**config.mk**
```make
export PLATFORM = asap7
export DESIGN_NAME = main_divider_seq
export DESIGN_NICKNAME = d
export VERILOG_FILES = /design/src/rtl/div_pkg.sv /design/src/rtl/div_step.sv /design/src/rtl/main_divider_seq.sv
export SDC_FILE = /design/constraint.sdc
export NUM_CORES = 1
export LEC_CHECK = 0
export BUFFER_PORTS_ARGS = -buffer_cell BUFx2_ASAP7_75t_R
export CORE_UTILIZATION = 62
export CORNER = BC
export CTS_BUF_LIST = BUFx16f_ASAP7_75t_R
export CTS_CLUSTER_SIZE = 40
export DETAILED_ROUTE_END_ITERATION = 7
export HOLD_SLACK_MARGIN = 2.0
export PLACE_DENSITY = 0.87
export SLEW_MARGIN = 20
export SYNTH_ARGS = -nofsm -noshare
export SYNTH_HDL_FRONTEND = slang
export SYNTH_HIERARCHICAL = 1
export SYNTH_MINIMUM_KEEP_SIZE = 0
export SYNTH_SLANG_ARGS = --single-unit
```
**constraint.sdc**
```tcl
# times in ps, capacitances in fF
create_clock -name clk -period 710 [get_ports clk]
set_input_delay 106.5 -clock clk [delete_from_list [all_inputs] [get_ports clk]]
set_output_delay 106.5 -clock clk [all_outputs]
set_load 0.5 [all_outputs]
```
**src/rtl/div_pkg.sv**
```systemverilog
// -----------------------------------------------------------------------------
// div_pkg
// Shared definitions for the sequential restoring divider: FSM state encoding,
// operand widths and the saturated quotient value returned on the
// divide-by-zero and overflow paths.
// -----------------------------------------------------------------------------
package div_pkg;

    localparam int DIV_DW = 16;    // dividend width
    localparam int DIV_QW = 8;     // divisor / quotient / remainder width

    localparam logic [DIV_QW-1:0] DIV_QSAT = 8'hFF;

    typedef enum logic [1:0] {
        IDLE = 2'd0,
        CALC = 2'd1,
        DONE = 2'd2
    } div_state_e;

endpackage : div_pkg

```
**src/rtl/div_step.sv**
```systemverilog
// -----------------------------------------------------------------------------
// div_step
// One combinational restoring-division step.
//   i_rem      : current partial remainder R (always < i_divisor)
//   i_divisor  : divisor
//   i_bit      : next dividend bit, MSB first
//   o_rem      : partial remainder after this step
//   o_qbit     : quotient bit produced by this step
// -----------------------------------------------------------------------------
module div_step
    import div_pkg::*;
(
    input  logic [DIV_QW-1:0] i_rem,
    input  logic [DIV_QW-1:0] i_divisor,
    input  logic              i_bit,
    output logic [DIV_QW-1:0] o_rem,
    output logic              o_qbit
);

    logic [DIV_QW:0]   w_shift;   // {R, bit}; 9 bits suffice because R < divisor
    logic [DIV_QW+1:0] w_diff;    // signed-width trial subtraction

    always_comb begin
        w_shift = {i_rem, i_bit};
        w_diff  = {1'b0, w_shift} - {2'b00, i_divisor};
        // A clear sign bit means the subtraction fits; the difference is then
        // below the divisor, so its low 8 bits hold the whole value.
        if (!w_diff[DIV_QW+1]) begin
            o_rem  = w_diff[DIV_QW-1:0];
            o_qbit = 1'b1;
        end else begin
            o_rem  = w_shift[DIV_QW-1:0];
            o_qbit = 1'b0;
        end
    end

endmodule : div_step

```
**src/rtl/main_divider_seq.sv**
```systemverilog
// -----------------------------------------------------------------------------
// main_divider_seq
// Sequential restoring divider, 16-bit dividend / 8-bit divisor, one quotient
// bit per clock, valid/ready on both sides.
//   clk, rst_n          : clock, asynchronous active-low reset
//   in_valid / in_ready : request handshake (dividend, divisor sampled on accept)
//   out_valid/out_ready : result handshake (quotient, remainder, flags)
//   div_by_zero         : divisor was zero (quotient saturated, remainder = dividend[7:0])
//   overflow            : true quotient exceeds 8 bits (quotient saturated, remainder 0)
// -----------------------------------------------------------------------------
module main_divider_seq
    import div_pkg::*;
#(
    parameter int DW = DIV_DW,
    parameter int QW = DIV_QW
) (
    input  logic          clk,
    input  logic          rst_n,
    input  logic          in_valid,
    output logic          in_ready,
    input  logic [DW-1:0] dividend,
    input  logic [QW-1:0] divisor,
    output logic          out_valid,
    input  logic          out_ready,
    output logic [QW-1:0] quotient,
    output logic [QW-1:0] remainder,
    output logic          div_by_zero,
    output logic          overflow
);

    div_state_e  r_state;
    div_state_e  w_next_state;
    logic [2:0]  r_cnt;
    logic [QW-1:0] r_divisor;
    logic [QW-1:0] r_dvd_lo;     // low dividend byte, shifted left to feed bits MSB first
    logic [QW-1:0] r_rem;
    logic [QW-1:0] r_quot;
    logic          r_dz;
    logic          r_ov;

    logic          w_accept;
    logic          w_is_zero;
    logic          w_is_ovf;
    logic [QW-1:0] w_step_rem;
    logic          w_step_qbit;

    assign w_accept  = (r_state == IDLE) && in_valid;
    assign w_is_zero = (divisor == '0);
    // With a nonzero divisor the quotient fits in 8 bits only if the high
    // dividend byte is strictly below the divisor.
    assign w_is_ovf  = !w_is_zero && (dividend[DW-1:QW] >= divisor);

    div_step u_step (
        .i_rem     (r_rem),
        .i_divisor (r_divisor),
        .i_bit     (r_dvd_lo[QW-1]),
        .o_rem     (w_step_rem),
        .o_qbit    (w_step_qbit)
    );

    // State register.
    // NOTE: sequential state uses non-blocking assignments so every flop sees
    // pre-edge values regardless of statement order.
    always_ff @(posedge clk or negedge rst_n) begin
        if (!rst_n) r_state <= IDLE;
        else        r_state <= w_next_state;
    end

    // Next-state logic.
    // NOTE: the default assignment first keeps this block free of inferred latches.
    always_comb begin
        w_next_state = r_state;
        case (r_state)
            IDLE: if (in_valid) w_next_state = (w_is_zero || w_is_ovf) ? DONE : CALC;
            CALC: if (r_cnt == 3'd0) w_next_state = DONE;
            DONE: if (out_ready) w_next_state = IDLE;
            default: w_next_state = IDLE;
        endcase
    end

    // Output decode: pure functions of the registered state, so neither
    // handshake output depends combinationally on an input.
    always_comb begin
        in_ready  = (r_state == IDLE);
        out_valid = (r_state == DONE);
    end

    // Datapath registers.
    always_ff @(posedge clk or negedge rst_n) begin
        if (!rst_n) begin
            r_cnt     <= 3'd0;
            r_divisor <= '0;
            r_dvd_lo  <= '0;
            r_rem     <= '0;
            r_quot    <= '0;
            r_dz      <= 1'b0;
            r_ov      <= 1'b0;
        end else if (w_accept) begin
            r_divisor <= divisor;
            r_dvd_lo  <= dividend[QW-1:0];
            r_dz      <= w_is_zero;
            r_ov      <= w_is_ovf;
            if (w_is_zero) begin
                r_quot <= DIV_QSAT;
                r_rem  <= dividend[QW-1:0];
            end else if (w_is_ovf) begin
                r_quot <= DIV_QSAT;
                r_rem  <= '0;
            end else begin
                r_quot <= '0;
                r_rem  <= dividend[DW-1:QW];
                r_cnt  <= 3'd7;
            end
        end else if (r_state == CALC) begin
            r_rem    <= w_step_rem;
            r_quot   <= {r_quot[QW-2:0], w_step_qbit};
            r_dvd_lo <= {r_dvd_lo[QW-2:0], 1'b0};
            if (r_cnt != 3'd0) r_cnt <= r_cnt - 3'd1;
        end
    end

    assign quotient    = r_quot;
    assign remainder   = r_rem;
    assign div_by_zero = r_dz;
    assign overflow    = r_ov;

endmodule : main_divider_seq
```
# Yosys cells after proc, flatten, opt, wreduce, memory -nomap -nowiden

Index checks and enable logic that the tools add are counted.

$add $sub $neg: 2
Reduce and logical (&&, ||, !) cells: 12
Mux-type cells: 22
Equal/unequal tests: 7
Order comparisons: 1

Operators with widths:

| operator                                                           | count |
|---|---|
| 8-bit 2-to-1 mux                                                   | 11 |
| 3-bit 2-to-1 mux                                                   | 5 |
| 9-bit by 8-bit subtractor with 10-bit output                       | 1 |
| 8-bit >= comparator                                                | 1 |
| 8-bit zero test                                                    | 1 |
| 2-bit 2-to-1 mux                                                   | 4 |
| 2-bit != test, second input constant                               | 4 |
| 2-bit one-hot mux with 3 select lines                              | 1 |
| 4-bit AND reduction                                                | 1 |
| 2-bit nonzero test                                                 | 2 |
| 3-bit zero test                                                    | 1 |
| 3-bit AND reduction                                                | 1 |
| 3-bit nonzero test                                                 | 1 |
| 3-bit by 1-bit subtractor with 3-bit output, second input constant | 1 |
| 2-bit by 1-bit == test with 1-bit output, second input constant    | 1 |
| 2-bit == test, second input constant                               | 1 |
| 1-bit logical AND                                                  | 2 |
| 2-bit zero test                                                    | 1 |
| 2-bit by 1-bit != test with 1-bit output, second input constant    | 1 |
| 1-bit zero test                                                    | 1 |
| 1-bit logical OR                                                   | 1 |
| 1-bit 2-to-1 mux                                                   | 1 |

Output and inout bits: 20
Word-level logic and storage cells: 52
Flip-flop bits (word level): 39

# Depth between registers and ports, before layout

Gate-level depths: netlist (run 1).

Word-level depth: 7
Mapped depth: 11
Mapped depth without buffers: 11

# Cells and area by module

The synthesis (run 1) kept the hierarchy.

By module, submodules not included:

| module           | instances | seq. area each (um2) | cells each | area each (um2) |
|---|---|---|---|---|
| main_divider_seq | 1         | 14.784               | 212        | 31.274 |
| div_step         | 1         | 0.000                | 83         | 9.433 |

# Least setup slack after synthesis (run 1)

No wires, ideal clock.

Path type: register to register
From: register r_dvd_lo[7]
To: register r_rem[4], in the netlist remainder[4]
Stages on the path, launching flop included: 12
Required time: 695.2 ps
Arrival time: 244.8 ps
Period minus slack after synthesis: 259.6 ps
Setup slack: 450.4 ps
Library setup time: 14.8 ps
Cells stage by stage: DFFASRHQNx1 > INVx1 > INVx1 > AND2x2 > FAx1 > MAJx2 > MAJx2 > XNOR2x2 > OA21x2 > XNOR2x1 > AO221x1 > AO32x2

Cells in the longest elaborated chain, start to end: 4

Ends and longest elaborated chain:

| element                                      | RTL line                | source |
|---|---|---|
| from (decl)                                  | main_divider_seq.sv:35  | `logic [QW-1:0] r_dvd_lo;` |
| from (signal assigned)                       | main_divider_seq.sv:100 | `r_dvd_lo <= dividend[QW-1:0];` |
| from (signal assigned)                       | main_divider_seq.sv:117 | `r_dvd_lo <= {r_dvd_lo[QW-2:0], 1'b0};` |
| 9-bit by 8-bit subtractor with 10-bit output | div_step.sv:25          | `w_diff = {1'b0, w_shift} - {2'b00, i_divisor};` |
| 8-bit 2-to-1 mux                             | div_step.sv:28          | `if (!w_diff[DIV_QW+1]) begin` |
| named net w_step_rem[4]                      | main_divider_seq.sv:44  | `logic [QW-1:0] w_step_rem;` |
| 8-bit 2-to-1 mux                             | main_divider_seq.sv:114 | `end else if (r_state == CALC) begin` |
| 8-bit 2-to-1 mux                             | main_divider_seq.sv:98  | `end else if (w_accept) begin` |
| to (signal assigned)                         | main_divider_seq.sv:105 | `r_rem <= dividend[QW-1:0];` |
| to (signal assigned)                         | main_divider_seq.sv:111 | `r_rem <= dividend[DW-1:QW];` |
| to (signal assigned)                         | main_divider_seq.sv:115 | `r_rem <= w_step_rem;` |
| to (decl)                                    | main_divider_seq.sv:36  | `logic [QW-1:0] r_rem;` |

The timed path passes the listed nets, and every way through them passes these cells. The select of a mux whose other input is x is not followed.
A chain may end at the register's enable or synchronous reset.

# Final worst setup path (run 1)

From: register r_state[1]
To: register r_rem[2], in the netlist remainder[2]

Cells in the longest elaborated chain, start to end: 3
Elaborated cells on any way between the ends: 5
Those cells by class: eq/ne (1); mux (1); reduce/logical (3)

Ends and longest elaborated chain:

| element                                                       | RTL line               | source |
|---|---|---|
| from (decl)                                                   | main_divider_seq.sv:31 | `div_state_e r_state;` |
| from (signal assigned)                                        | main_divider_seq.sv:66 | `else r_state <= w_next_state;` |
| 2-bit zero test                                               | main_divider_seq.sv:47 | `assign w_accept = (r_state == IDLE) && in_valid;` |
| 1-bit logical AND                                             | main_divider_seq.sv:47 |  |
| 8-bit 2-to-1 mux / 2-bit nonzero test (equally long branches) | -                      |  |

Several ways; a longest one is shown, not always the timed one.

==> out/qor.csv, run 1 <==
metric,value,unit
die height,10.10,um
final setup vio count,0,
critical path startpoint category,flip-flop,
number of gates resized after CTS,0,
largest vdd supply drop,2.879,mV
highest attainable clock frequency,3556,MHz
Clock Tree Buf Depth,2,
total power consumption of the routed design,0.7064,mW
final hold slack,38.71,ps
data arrival time at the worst-slack endpoint,307,ps
first drt pass iteration count,4,
H-tree depth,2,
RSZ-0062 raised after global routing,false,
overall overflow remaining after global route,0,
DRT Wirelength,790,um
static leakage power,23.64,nW
critical-path cell with the highest stage delay,OAI21x1,
GR Util M4,0.03204,
sequential cell area in the final layout,14.78,um2
type of the worst setup path,reg -> reg,
number of inserted filler cells in the final layout,320,
library cell with the largest summed area after synthesis,DFFASRHQNx1,
post-layout minimum cycle time,281.2,ps
Routed M2 length,278,um
synth top area cells,"DFFASRHQNx1, INVx1, AO21x1",
CTS tree,done,
max-cap violation count,0,
root buffer cell,BUFx16f,
total count of hold-check failures in the final report,0,
post-placement cell count,425,
most frequent cells in the layout,"INVx1, BUFx2, DFFASRHQNx1, TIEHIx1, AO21x1",
part of the cycle the worst path needs,0.3961,
clock slew seen by the registers of the worst setup and hold paths,9,ps
effective utilization at floorplan,0.6461,
top-level I/O count,48,
"Hold-fix buffers, CTS",0,
required time of the critical path,736,ps
cell breakdown of the critical path,OAI21x1 > AO221x1 > AO32x2,
M2 Track Usage GR,0.2324,
M3 wirelength from detailed routing,387,um
Slew @ Worst Pin,240.2,ps
latest clock arrival within the worst-skew pair,32,ps
count of buffering cells on the critical path with inverters included,0,
die area,102.1,um2
most common library cell in the layout ignoring fill and taps,INVx1,
chip width,10.10,um
WL per Instance,1.824,um
post-synthesis area per instance,0.1380,um2
Global Route M3 Usage,0.2001,
clock tree sinks,39,
gate family responsible for the most delay along the worst path,compound AO/OA/AOI/OAI gates,
routed via count,2981,
Detailed Place HPWL,605.9,um
post-route non-filler standard cell count,433,
vias in the first global route,2754,
maximum fanout along the worst path,33,
Post-CTS Setup Repair Bufs,0,
endpoint class of the critical path,flip-flop,
M4 wire length,95,um
Max Transition Viols Final,0,
weighted congestion reported at the end of routability-driven placement,0.5604,
GRT busiest layer,M2,
number of DRC violations after detailed routing,0,
power density cells,14690,nW/um2
Post-layout nets,403,
remaining max-slew budget at the tightest pin,0.2494,
count of mapped cells out of synthesis,295,
number of buffers created by CTS,5,
run status,finished clean,
share of Yosys cell area claimed by the top area cell type,0.3632,
global routing usage summed across all routing layers,0.1013,
synthesized area,40.71,um2
ant diodes,0,
proportion of layout cells with a drive suffix above 1,0.3440,
post-synthesis sequential element count,39,
first-pass GRT wire length,1.308,mm
CP peak stage delay,101,ps
growth of design area from synthesis to finish,18.09,%
maximum number of pins on one net before global-route repair,40,
number of rows created at floorplan,29,
area of the multi-input gates,21.94,um2
worst min-delay path category,reg -> reg,
buffers added on ports,47,
area of the core,63.00,um2
share of the yosys chip area belonging to registers,0.3632,
largest clock skew in the final design,2.187,ps
Antenna Violating Nets Remaining,0,
number of different library cells in the post-synthesis netlist,42,
sum of negative setup slack,0,ps
Yosys warnings,33,
via count normalized by instance count,6.885,
1st-iter DRT viols,58,
logic make-up (layout without fill, tap and decap cells):
group                      after synthesis  in the layout  synth area share
and+or+nand+nor                         69             69            0.1594
other                                    1             39          0.001074
buffers and inverters                   72            114           0.09670
adders and majority gates                5              5           0.01791
DFF                                     39             39            0.3632
xor gates and xnor gates                14             14           0.05695
AOI/OAI and AO/OA                       95             95            0.3048
where the power goes:
| group | leakage, nW | switching [mW] | total [mW] | internal (mW) |
|---|---|---|---|---|
| Clock | 1.79 | 0.0371 | 0.103 | 0.0663 |
| Sequential | 4.63 | 0.0350 | 0.179 | 0.144 |
| Combinational | 17.2 | 0.203 | 0.424 | 0.221 |
| Total | 23.6 | 0.275 | 0.706 | 0.431 |
sequential cells by signal (all words and copies together), names as in the netlist:
register     cells
remainder        8
r_cnt            3
r_state          2
r_divisor        8
overflow         1
div_by_zero      1
r_dvd_lo         8
quotient         8
cells in the mapped netlist (all sizes together):
cell type,count
DFFASRHQN,39
OR2,5
AOI221,8
AO21,23
AO22,6
NOR3,3
OA21,9
OAI21,5
AOI22,10
OR4,4
BUF,13
MAJ,4
XNOR2,12
OA22,3
AO221,8
AND2,17
OA211,5
NAND2,15
AO32,9
AND3,4
TIEHI,1
OA31,2
XOR2,2
INV,59
OR5,1
OR3,6
FA,1
AOI21,1
OA222,1
AO31,2
AND4,4
NOR2,10
OAI22,3
through the flow:
step / cell area, um2 / setup slack (ps) / util
finish: 48.07 / 428.8 / 0.7630
global route: 48.07 / 422.3 / 0.7630
CTS: 48.07 / 430.5 / 0.7630
detailed placement: 46.23 / 413.1 / 0.7339
global placement: 46.23 / 416.2 / 0.7339
floorplan: 42.37 / 450.4 / -
worst paths after layout:
| path | startpoint | cells past startpoint | endpoint | slack [ps] |
|---|---|---|---|---|
| hold / removal | r_dvd_lo[1]$_DFFE_PN0P_ | 1 | r_dvd_lo[1]$_DFFE_PN0P_ | 39 |
| setup reg to reg | r_state[1]$_DFFE_PN0P_ | 3 | remainder[2]$_DFFE_PN0P_ | 429 |
| setup / recovery | r_state[1]$_DFFE_PN0P_ | 3 | remainder[2]$_DFFE_PN0P_ | 429 |
| hold reg to reg | r_dvd_lo[1]$_DFFE_PN0P_ | 1 | r_dvd_lo[1]$_DFFE_PN0P_ | 39 |
| max in group asynchronous | rst_n | 1 | quotient[5]$_DFFE_PN0P_ | 585 |
| min in group asynchronous | rst_n | 1 | r_cnt[0]$_DFFE_PN0P_ | 97 |
cell type report:
| type | count | area share |
|---|---|---|
| Clock buffer | 5 | 0.03336 |
| Clock inverter | 3 | 0.004853 |
| Sequential cell | 39 | 0.3076 |
| Tap cell | 58 | 0.03518 |
| Multi-Input combinational cell | 183 | 0.4565 |
| Inverter | 59 | 0.05581 |
| Tie cell | 39 | 0.03549 |
| Timing Repair Buffer | 47 | 0.07128 |
per-layer routing:
| layer | up-vias | share of wire |
|---|---|---|
| M7 | - | 0 |
| M6 | 0 | 0 |
| M5 | 0 | 0.037 |
| M4 | 27 | 0.12 |
| M3 | 202 | 0.49 |
| M2 | 1618 | 0.35 |
| M1 | 1134 | - |
worst register-to-register path: stages (launching register included):
cell	delay (ps)
DFFASRHQNx1	83
OAI21x1	104
AO221x1	63
AO32x2	26
Note: power is estimated with default switching activity, not from simulation.
==> inputs of run 2 (changes only) <==
ABC_AREA = 1   (was unset)
CORE_UTILIZATION = 53   (was 62)
PLACE_DENSITY = 0.78   (was 0.87)
clock period = 250 ps   (was 710 ps; I/O delays follow)
==> run 2 against run 1 <==
Against the previous run: final area up 15%; first-iteration DRC count is 34% higher; largest power group unchanged; final cell count rose by 24%; setup slack got worse by 420 ps; critical path depth is 12 higher.
==> out/qor.csv, run 2 <==
metric,value,unit,change
largest vdd supply drop,12.46,mV,was 2.879 mV
first-pass GRT wire length,1.528,mm,was 1.308 mm
gate family responsible for the most delay along the worst path,compound AO/OA/AOI/OAI gates,,unchanged
WL per Instance,1.708,um,was 1.824 um
post-route non-filler standard cell count,538,,was 433
count of mapped cells out of synthesis,380,,was 295
first drt pass iteration count,3,,was 4
clock share of power,0.116,,was 0.146
ant diodes,0,,unchanged
power dissipated by switching net loads,1.175,mW,was 0.2752 mW
"Hold-fix buffers, CTS",0,,unchanged
Detailed Place HPWL,740,um,was 605.9 um
largest clock skew in the final design,1.805,ps,was 2.187 ps
buffers added on ports,47,,unchanged
required time of the critical path,275,ps,was 736 ps
max-cap violation count,0,,unchanged
Int Power,1.299,mW,was 0.4311 mW
clock slew seen by the registers of the worst setup and hold paths,9,ps,about the same
routed via count,3429,,was 2981
maximum number of pins on one net before global-route repair,40,,unchanged
top-level I/O count,48,,unchanged
growth of design area from synthesis to finish,16.17,%,was 18.09%
vias in the first global route,3285,,was 2754
RSZ-0062 raised after global routing,false,,unchanged
most common library cell in the layout ignoring fill and taps,INVx1,,unchanged
die height,11.46,um,was 10.10 um
summed area of non-filler cells in the final layout,55.11,um2,was 48.07 um2
Post-synth top flop,DFFASRHQNx1,,unchanged
worst min-delay path category,in -> reg,,was reg -> reg
library cell with the largest summed area after synthesis,DFFASRHQNx1,,unchanged
maximum fanout along the worst path,12,,was 33
static leakage power,28.29,nW,was 23.64 nW
async set-or-reset flop fraction in the synthesized netlist,1.000,,unchanged
number of gates resized after CTS,0,,unchanged
area of the multi-input gates,26.70,um2,was 21.94 um2
switching part of the total,0.4748,,was 0.3896
Post-layout nets,498,,was 403
Yosys warnings,33,,unchanged
latest clock arrival within the worst-skew pair,32,ps,about the same
number of buffers created by CTS,5,,unchanged
post-layout minimum cycle time,240.4,ps,was 281.2 ps
number of different library cells in the post-synthesis netlist,34,,was 42
1st-iter DRT viols,78,,was 58
overall overflow remaining after global route,0,,unchanged
total count of hold-check failures in the final report,0,,unchanged
run status,finished clean,,unchanged
data arrival time at the worst-slack endpoint,265,ps,was 307 ps
part of the cycle the worst path needs,0.9614,,was 0.3961
area of the core,86.26,um2,was 63.00 um2
proportion of layout cells with a drive suffix above 1,0.2298,,was 0.3440
most frequently used cell type in the post-synthesis netlist,INVx1,,unchanged
minimum setup slack after placement,15.28,ps,was 413.1 ps
power share of the sequential group,0.187,,was 0.253
chip width,11.46,um,was 10.10 um
number of DRC violations after detailed routing,0,,unchanged
root buffer cell,BUFx16f,,unchanged
post-synthesis area per instance,0.1248,um2,was 0.1380 um2
synthesized area,47.44,um2,was 40.71 um2
number of rows created at floorplan,34,,was 29
via count normalized by instance count,6.374,,was 6.885
cell breakdown of the critical path,INVx1 > INVx1 > NAND2x1 > AOI21x1 > INVx2 > OAI21x1 > INVx2 > OAI21x1 > BUFx6f > NAND2x1 > OAI21x1 > NAND2x1 > OAI21x1 > AOI21x1 > OAI21x1,,was OAI21x1 > AO221x1 > AO32x2
most used standard cells in the synthesized netlist,"INVx1, NAND2x1, NOR2x1, DFFASRHQNx1, OAI21x1",,"was INVx1, DFFASRHQNx1, AO21x1, AND2x2, NAND2x1"
fraction of power consumed by combinational cells,0.696,,was 0.600
CP peak stage delay,44,ps,was 101 ps
type of the worst setup path,reg -> reg,,unchanged
remaining max-slew budget at the tightest pin,0.5825,,was 0.2494
sequential cell area in the final layout,14.78,um2,unchanged
number of inserted filler cells in the final layout,471,,was 320
highest attainable clock frequency,4160,MHz,was 3556 MHz
post-place instance area,53.32,um2,was 46.23 um2
critical-path cell with the highest stage delay,DFFASRHQNx1,,was OAI21x1
endpoint class of the critical path,flip-flop,,unchanged
Antenna Violating Nets Remaining,0,,unchanged
effective utilization at floorplan,0.5500,,was 0.6461
weighted congestion reported at the end of routability-driven placement,0.5921,,was 0.5604
most numerous cell on the critical path,OAI21x1,,
power density cells,44890,nW/um2,was 14690 nW/um2
global routing usage summed across all routing layers,0.08847,,was 0.1013
post-synthesis sequential element count,39,,unchanged
share of the yosys chip area belonging to registers,0.3116,,was 0.3632
Clock Tree Buf Depth,2,,unchanged
post-placement cell count,530,,was 425
Slew @ Worst Pin,133.6,ps,was 240.2 ps
most frequent cells in the layout,"INVx1, NAND2x1, BUFx2",,"was INVx1, BUFx2, DFFASRHQNx1, TIEHIx1, AO21x1"
sum of negative setup slack,0,ps,unchanged
critical path startpoint category,flip-flop,,unchanged
H-tree depth,2,,unchanged
share of Yosys cell area claimed by the top area cell type,0.3116,,was 0.3632
CTS tree,done,,unchanged
Post-CTS Setup Repair Bufs,0,,unchanged
final critical-path setup slack,9.644,ps,was 428.8 ps
Finished Core Util,0.6389,,was 0.7630
Max Transition Viols Final,0,,unchanged
final setup vio count,0,,unchanged
synth top area cells,"DFFASRHQNx1, NAND2x1, OAI21x1",,"was DFFASRHQNx1, INVx1, AO21x1"
count of buffering cells on the critical path with inverters included,5,,was 0
clock tree sinks,39,,unchanged
DRT Wirelength,919,um,was 790 um
die area,131.4,um2,was 102.1 um2
-- run 2: path summary, 6_finish.rpt --
check / from / slack [ps] / depth (start not counted) / to
setup / recovery: r_divisor[6]$_DFFE_PN0P_ / 10 / 15 / remainder[0]$_DFFE_PN0P_
min in group asynchronous: rst_n / 31 / 1 / r_cnt[0]$_DFFE_PN0P_
hold / removal: dividend[8] / 21 / 3 / remainder[0]$_DFFE_PN0P_
setup reg to reg: r_divisor[6]$_DFFE_PN0P_ / 10 / 15 / remainder[0]$_DFFE_PN0P_
hold reg to reg: div_by_zero$_DFFE_PN0P_ / 39 / 1 / div_by_zero$_DFFE_PN0P_
max in group asynchronous: rst_n / 193 / 1 / r_divisor[3]$_DFFE_PN0P_
-- run 2: cell type report --
type / count / share of cell area
Multi-Input combinational cell: 243 / 0.4844
Sequential cell: 39 / 0.2683
Timing Repair Buffer: 54 / 0.07434
Inverter: 87 / 0.07354
Tap cell: 68 / 0.03598
Tie cell: 39 / 0.03095
Clock buffer: 5 / 0.02910
Clock inverter: 3 / 0.003439
-- run 2: per-stage QoR --
stage          hold WS, ps  total power [mW]
2_1_floorplan        20.60             2.032
3_3_place_gp         38.51             2.164
3_5_place_dp         38.87             2.187
4_1_cts              20.14             2.481
5_1_grt              20.18             2.565
6_report             21.19             2.474
-- run 2: worst reg2reg max path: stages (launching register included) --
cell         delay (ps)
DFFASRHQNx1          44
INVx1                17
INVx1                14
NAND2x1              13
AOI21x1              16
INVx2                 8
OAI21x1              11
INVx2                 8
OAI21x1               9
BUFx6f               20
NAND2x1              17
OAI21x1              10
NAND2x1              12
OAI21x1              11
AOI21x1              13
OAI21x1               9
-- run 2: layer usage --
metal	global-route usage	wire, um	vias to the layer above
M7	0	0	-
M6	0	0	0
M5	0.03451	48	0
M4	0.01984	81	50
M3	0.1828	469	206
M2	0.1943	320	1850
M1	-	-	1323
-- run 2: cells by family after synthesis --
kind of cell | synth area share
AOI/OAI and AO/OA | 0.2265
xor gates and xnor gates | 0.06484
adders and majority gates | 0.004302
buffers and inverters | 0.1248
DFF | 0.3116
other | 0.0009219
and+or+nand+nor | 0.2671
-- run 2: power groups by stage --
stage          logic (mW)  clock network [mW]  registers (mW)
2_1_floorplan        1.57                   0           0.460
3_3_place_gp         1.70                   0           0.465
3_5_place_dp         1.72                   0           0.467
4_1_cts              1.73               0.289           0.463
5_1_grt              1.80               0.294           0.470
6_report             1.72               0.288           0.463
==> inputs of run 3 (changes only) <==
GPL_TIMING_DRIVEN = 0   (was unset)
==> run 3 against run 2 <==
Against the previous run: setup slack better by 1.6 ps; largest cell class unchanged; critical path depth shrank 3; non-clock buffer count up 3; via count decreased by 2.4%; utilization is 1.4 points higher; sequential power barely moved; global-route usage is 0.57 points lower; final cell count grew 0.56%; clock skew grew 0.67 ps.
==> out/qor.csv, run 3 (synthesized netlist as in run 2, its figures left out) <==
metric,value,unit,change
post-layout minimum cycle time,238.8,ps,was 240.4 ps
maximum fanout along the worst path,10,,was 12
highest attainable clock frequency,4188,MHz,was 4160 MHz
Routed M2 length,310,um,was 320 um
number of rows created at floorplan,34,,unchanged
root buffer cell,BUFx16f,,unchanged
sum of negative setup slack,0,ps,unchanged
via count normalized by instance count,6.189,,was 6.374
global routing usage summed across all routing layers,0.08279,,was 0.08847
cell breakdown of the critical path,INVx1 > XOR2x2 > NOR2x1 > AOI21x1 > OAI21x1 > BUFx12f > NAND2x2 > OAI21x1 > NAND2x1 > OAI21x1 > AOI21x1 > OAI21x1,,was INVx1 > INVx1 > NAND2x1 > AOI21x1 > INVx2 > OAI21x1 > INVx2 > OAI21x1 > BUFx6f > NAND2x1 > OAI21x1 > NAND2x1 > OAI21x1 > AOI21x1 > OAI21x1
worst min-delay path category,in -> reg,,unchanged
"Hold-fix buffers, CTS",0,,unchanged
summed area of non-filler cells in the final layout,56.35,um2,was 55.11 um2
power density cells,44830,nW/um2,was 44890 nW/um2
DRT Wirelength,867,um,was 919 um
final setup vio count,0,,unchanged
M3 wirelength from detailed routing,458,um,was 469 um
buffers added on ports,47,,unchanged
data arrival time at the worst-slack endpoint,266,ps,was 265 ps
first-pass GRT wire length,1.434,mm,was 1.528 mm
WL per Instance,1.603,um,was 1.708 um
H-tree depth,2,,unchanged
maximum number of pins on one net before global-route repair,40,,unchanged
weighted congestion reported at the end of routability-driven placement,0.5889,,was 0.5921
CTS tree,done,,unchanged
critical path startpoint category,flip-flop,,unchanged
proportion of layout cells with a drive suffix above 1,0.2410,,was 0.2298
CP peak stage delay,37,ps,was 44 ps
static leakage power,30.06,nW,was 28.29 nW
largest vdd supply drop,12.80,mV,was 12.46 mV
Antenna Violating Nets Remaining,0,,unchanged
die area,131.4,um2,unchanged
Max Transition Viols Final,0,,unchanged
chip width,11.46,um,unchanged
ant diodes,0,,unchanged
most numerous cell on the critical path,OAI21x1,,unchanged
max-cap violation count,0,,unchanged
part of the cycle the worst path needs,0.9552,,was 0.9614
Finished Core Util,0.6533,,was 0.6389
vias in the first global route,3146,,was 3285
number of buffers created by CTS,5,,unchanged
top-level I/O count,48,,unchanged
number of DRC violations after detailed routing,0,,unchanged
1st-iter DRT viols,62,,was 78
number of inserted filler cells in the final layout,482,,was 471
Clock Tree Buf Depth,2,,unchanged
count of buffering cells on the critical path with inverters included,2,,was 5
endpoint class of the critical path,flip-flop,,unchanged
most common library cell in the layout ignoring fill and taps,INVx1,,unchanged
run status,finished clean,,unchanged
effective utilization at floorplan,0.5500,,unchanged
Detailed Place HPWL,712.4,um,was 740 um
total count of hold-check failures in the final report,0,,unchanged
clock tree sinks,39,,unchanged
required time of the critical path,277,ps,was 275 ps
gate family responsible for the most delay along the worst path,compound AO/OA/AOI/OAI gates,,unchanged
total power consumption of the routed design,2.526,mW,was 2.474 mW
first drt pass iteration count,4,,was 3
Slew @ Worst Pin,134.5,ps,was 133.6 ps
routed via count,3348,,was 3429
type of the worst setup path,reg -> reg,,unchanged
post-place instance area,54.51,um2,was 53.32 um2
most frequent cells in the layout,"INVx1, NAND2x1, BUFx2",,unchanged
remaining max-slew budget at the tightest pin,0.5797,,was 0.5825
RSZ-0062 raised after global routing,false,,unchanged
overall overflow remaining after global route,0,,unchanged
growth of design area from synthesis to finish,18.78,%,was 16.17%
die height,11.46,um,unchanged
area of the core,86.26,um2,unchanged
largest clock skew in the final design,2.476,ps,was 1.805 ps
critical-path cell with the highest stage delay,DFFASRHQNx1,,unchanged
clock slew seen by the registers of the worst setup and hold paths,8,ps,was 9 ps
Post-layout nets,501,,was 498
M4 wire length,67,um,was 81 um
Post-CTS Setup Repair Bufs,0,,unchanged
latest clock arrival within the worst-skew pair,32,ps,about the same
[run 3: per-stage QoR]
step | instances | hold WS (ps) | setup WS (ps)
floorplan | 418 | 20.60 | 28.40
global placement | 533 | 38.46 | 13.83
detailed placement | 533 | 38.82 | 10.36
CTS | 541 | 20.08 | 8.701
global route | 541 | 20.08 | 0.9577
finish | 541 | 21.07 | 11.20
[run 3: power breakdown]
| part | internal, mW | switching [mW] |
|---|---|---|
| Clock | 0.186 | 0.101 |
| Combinational | 0.757 | 1.02 |
| Sequential | 0.408 | 0.0577 |
| Total | 1.35 | 1.17 |
[run 3: worst paths after layout]
kind | start | end | slack, ps | cells after the start
max | remainder[3]$_DFFE_PN0P_ | remainder[4]$_DFFE_PN0P_ | 11 | 12
min in group asynchronous | rst_n | r_cnt[2]$_DFFE_PN0P_ | 25 | 1
max reg2reg | remainder[3]$_DFFE_PN0P_ | remainder[4]$_DFFE_PN0P_ | 11 | 12
min reg2reg | div_by_zero$_DFFE_PN0P_ | div_by_zero$_DFFE_PN0P_ | 39 | 1
min | dividend[8] | remainder[0]$_DFFE_PN0P_ | 21 | 3
max in group asynchronous | rst_n | div_by_zero$_DFFE_PN0P_ | 195 | 1
[run 3: timing repair]
action / 4_1_cts / 5_1_grt
resized for setup: 0 / 3
endpoints found under the setup margin: 0 / 3
endpoints found under the hold margin: 0 / 0
[run 3: tightest hold or removal path: stages]
cell	delay, ps
BUFx2	11
INVx1	8
OAI21x1	7
[run 3: area by class of cell]
| type | instances | area [um2] | share of cell area |
|---|---|---|---|
| multi-input combinational | 243 | 26.70 | 0.4737 |
| sequential | 39 | 14.78 | 0.2624 |
| inverter | 87 | 4.097 | 0.07270 |
| clock inverter | 3 | 0.1895 | 0.003364 |
| timing repair buffer | 47 | 3.426 | 0.06080 |
| tap | 68 | 1.983 | 0.03519 |
| tie | 39 | 1.706 | 0.03027 |
| buffer | 10 | 1.866 | 0.03312 |
| clock buffer | 5 | 1.604 | 0.02846 |
[run 3: routing by layer]
| metal | up-vias | part of all wire | track usage |
|---|---|---|---|
| M1 | 1328 | - | - |
| M5 | 0 | 0.036 | 0.02643 |
| M3 | 186 | 0.53 | 0.1782 |
| M6 | 0 | 0 | 0 |
| M7 | - | 0 | 0 |
| M4 | 37 | 0.077 | 0.01833 |
| M2 | 1797 | 0.36 | 0.1786 |
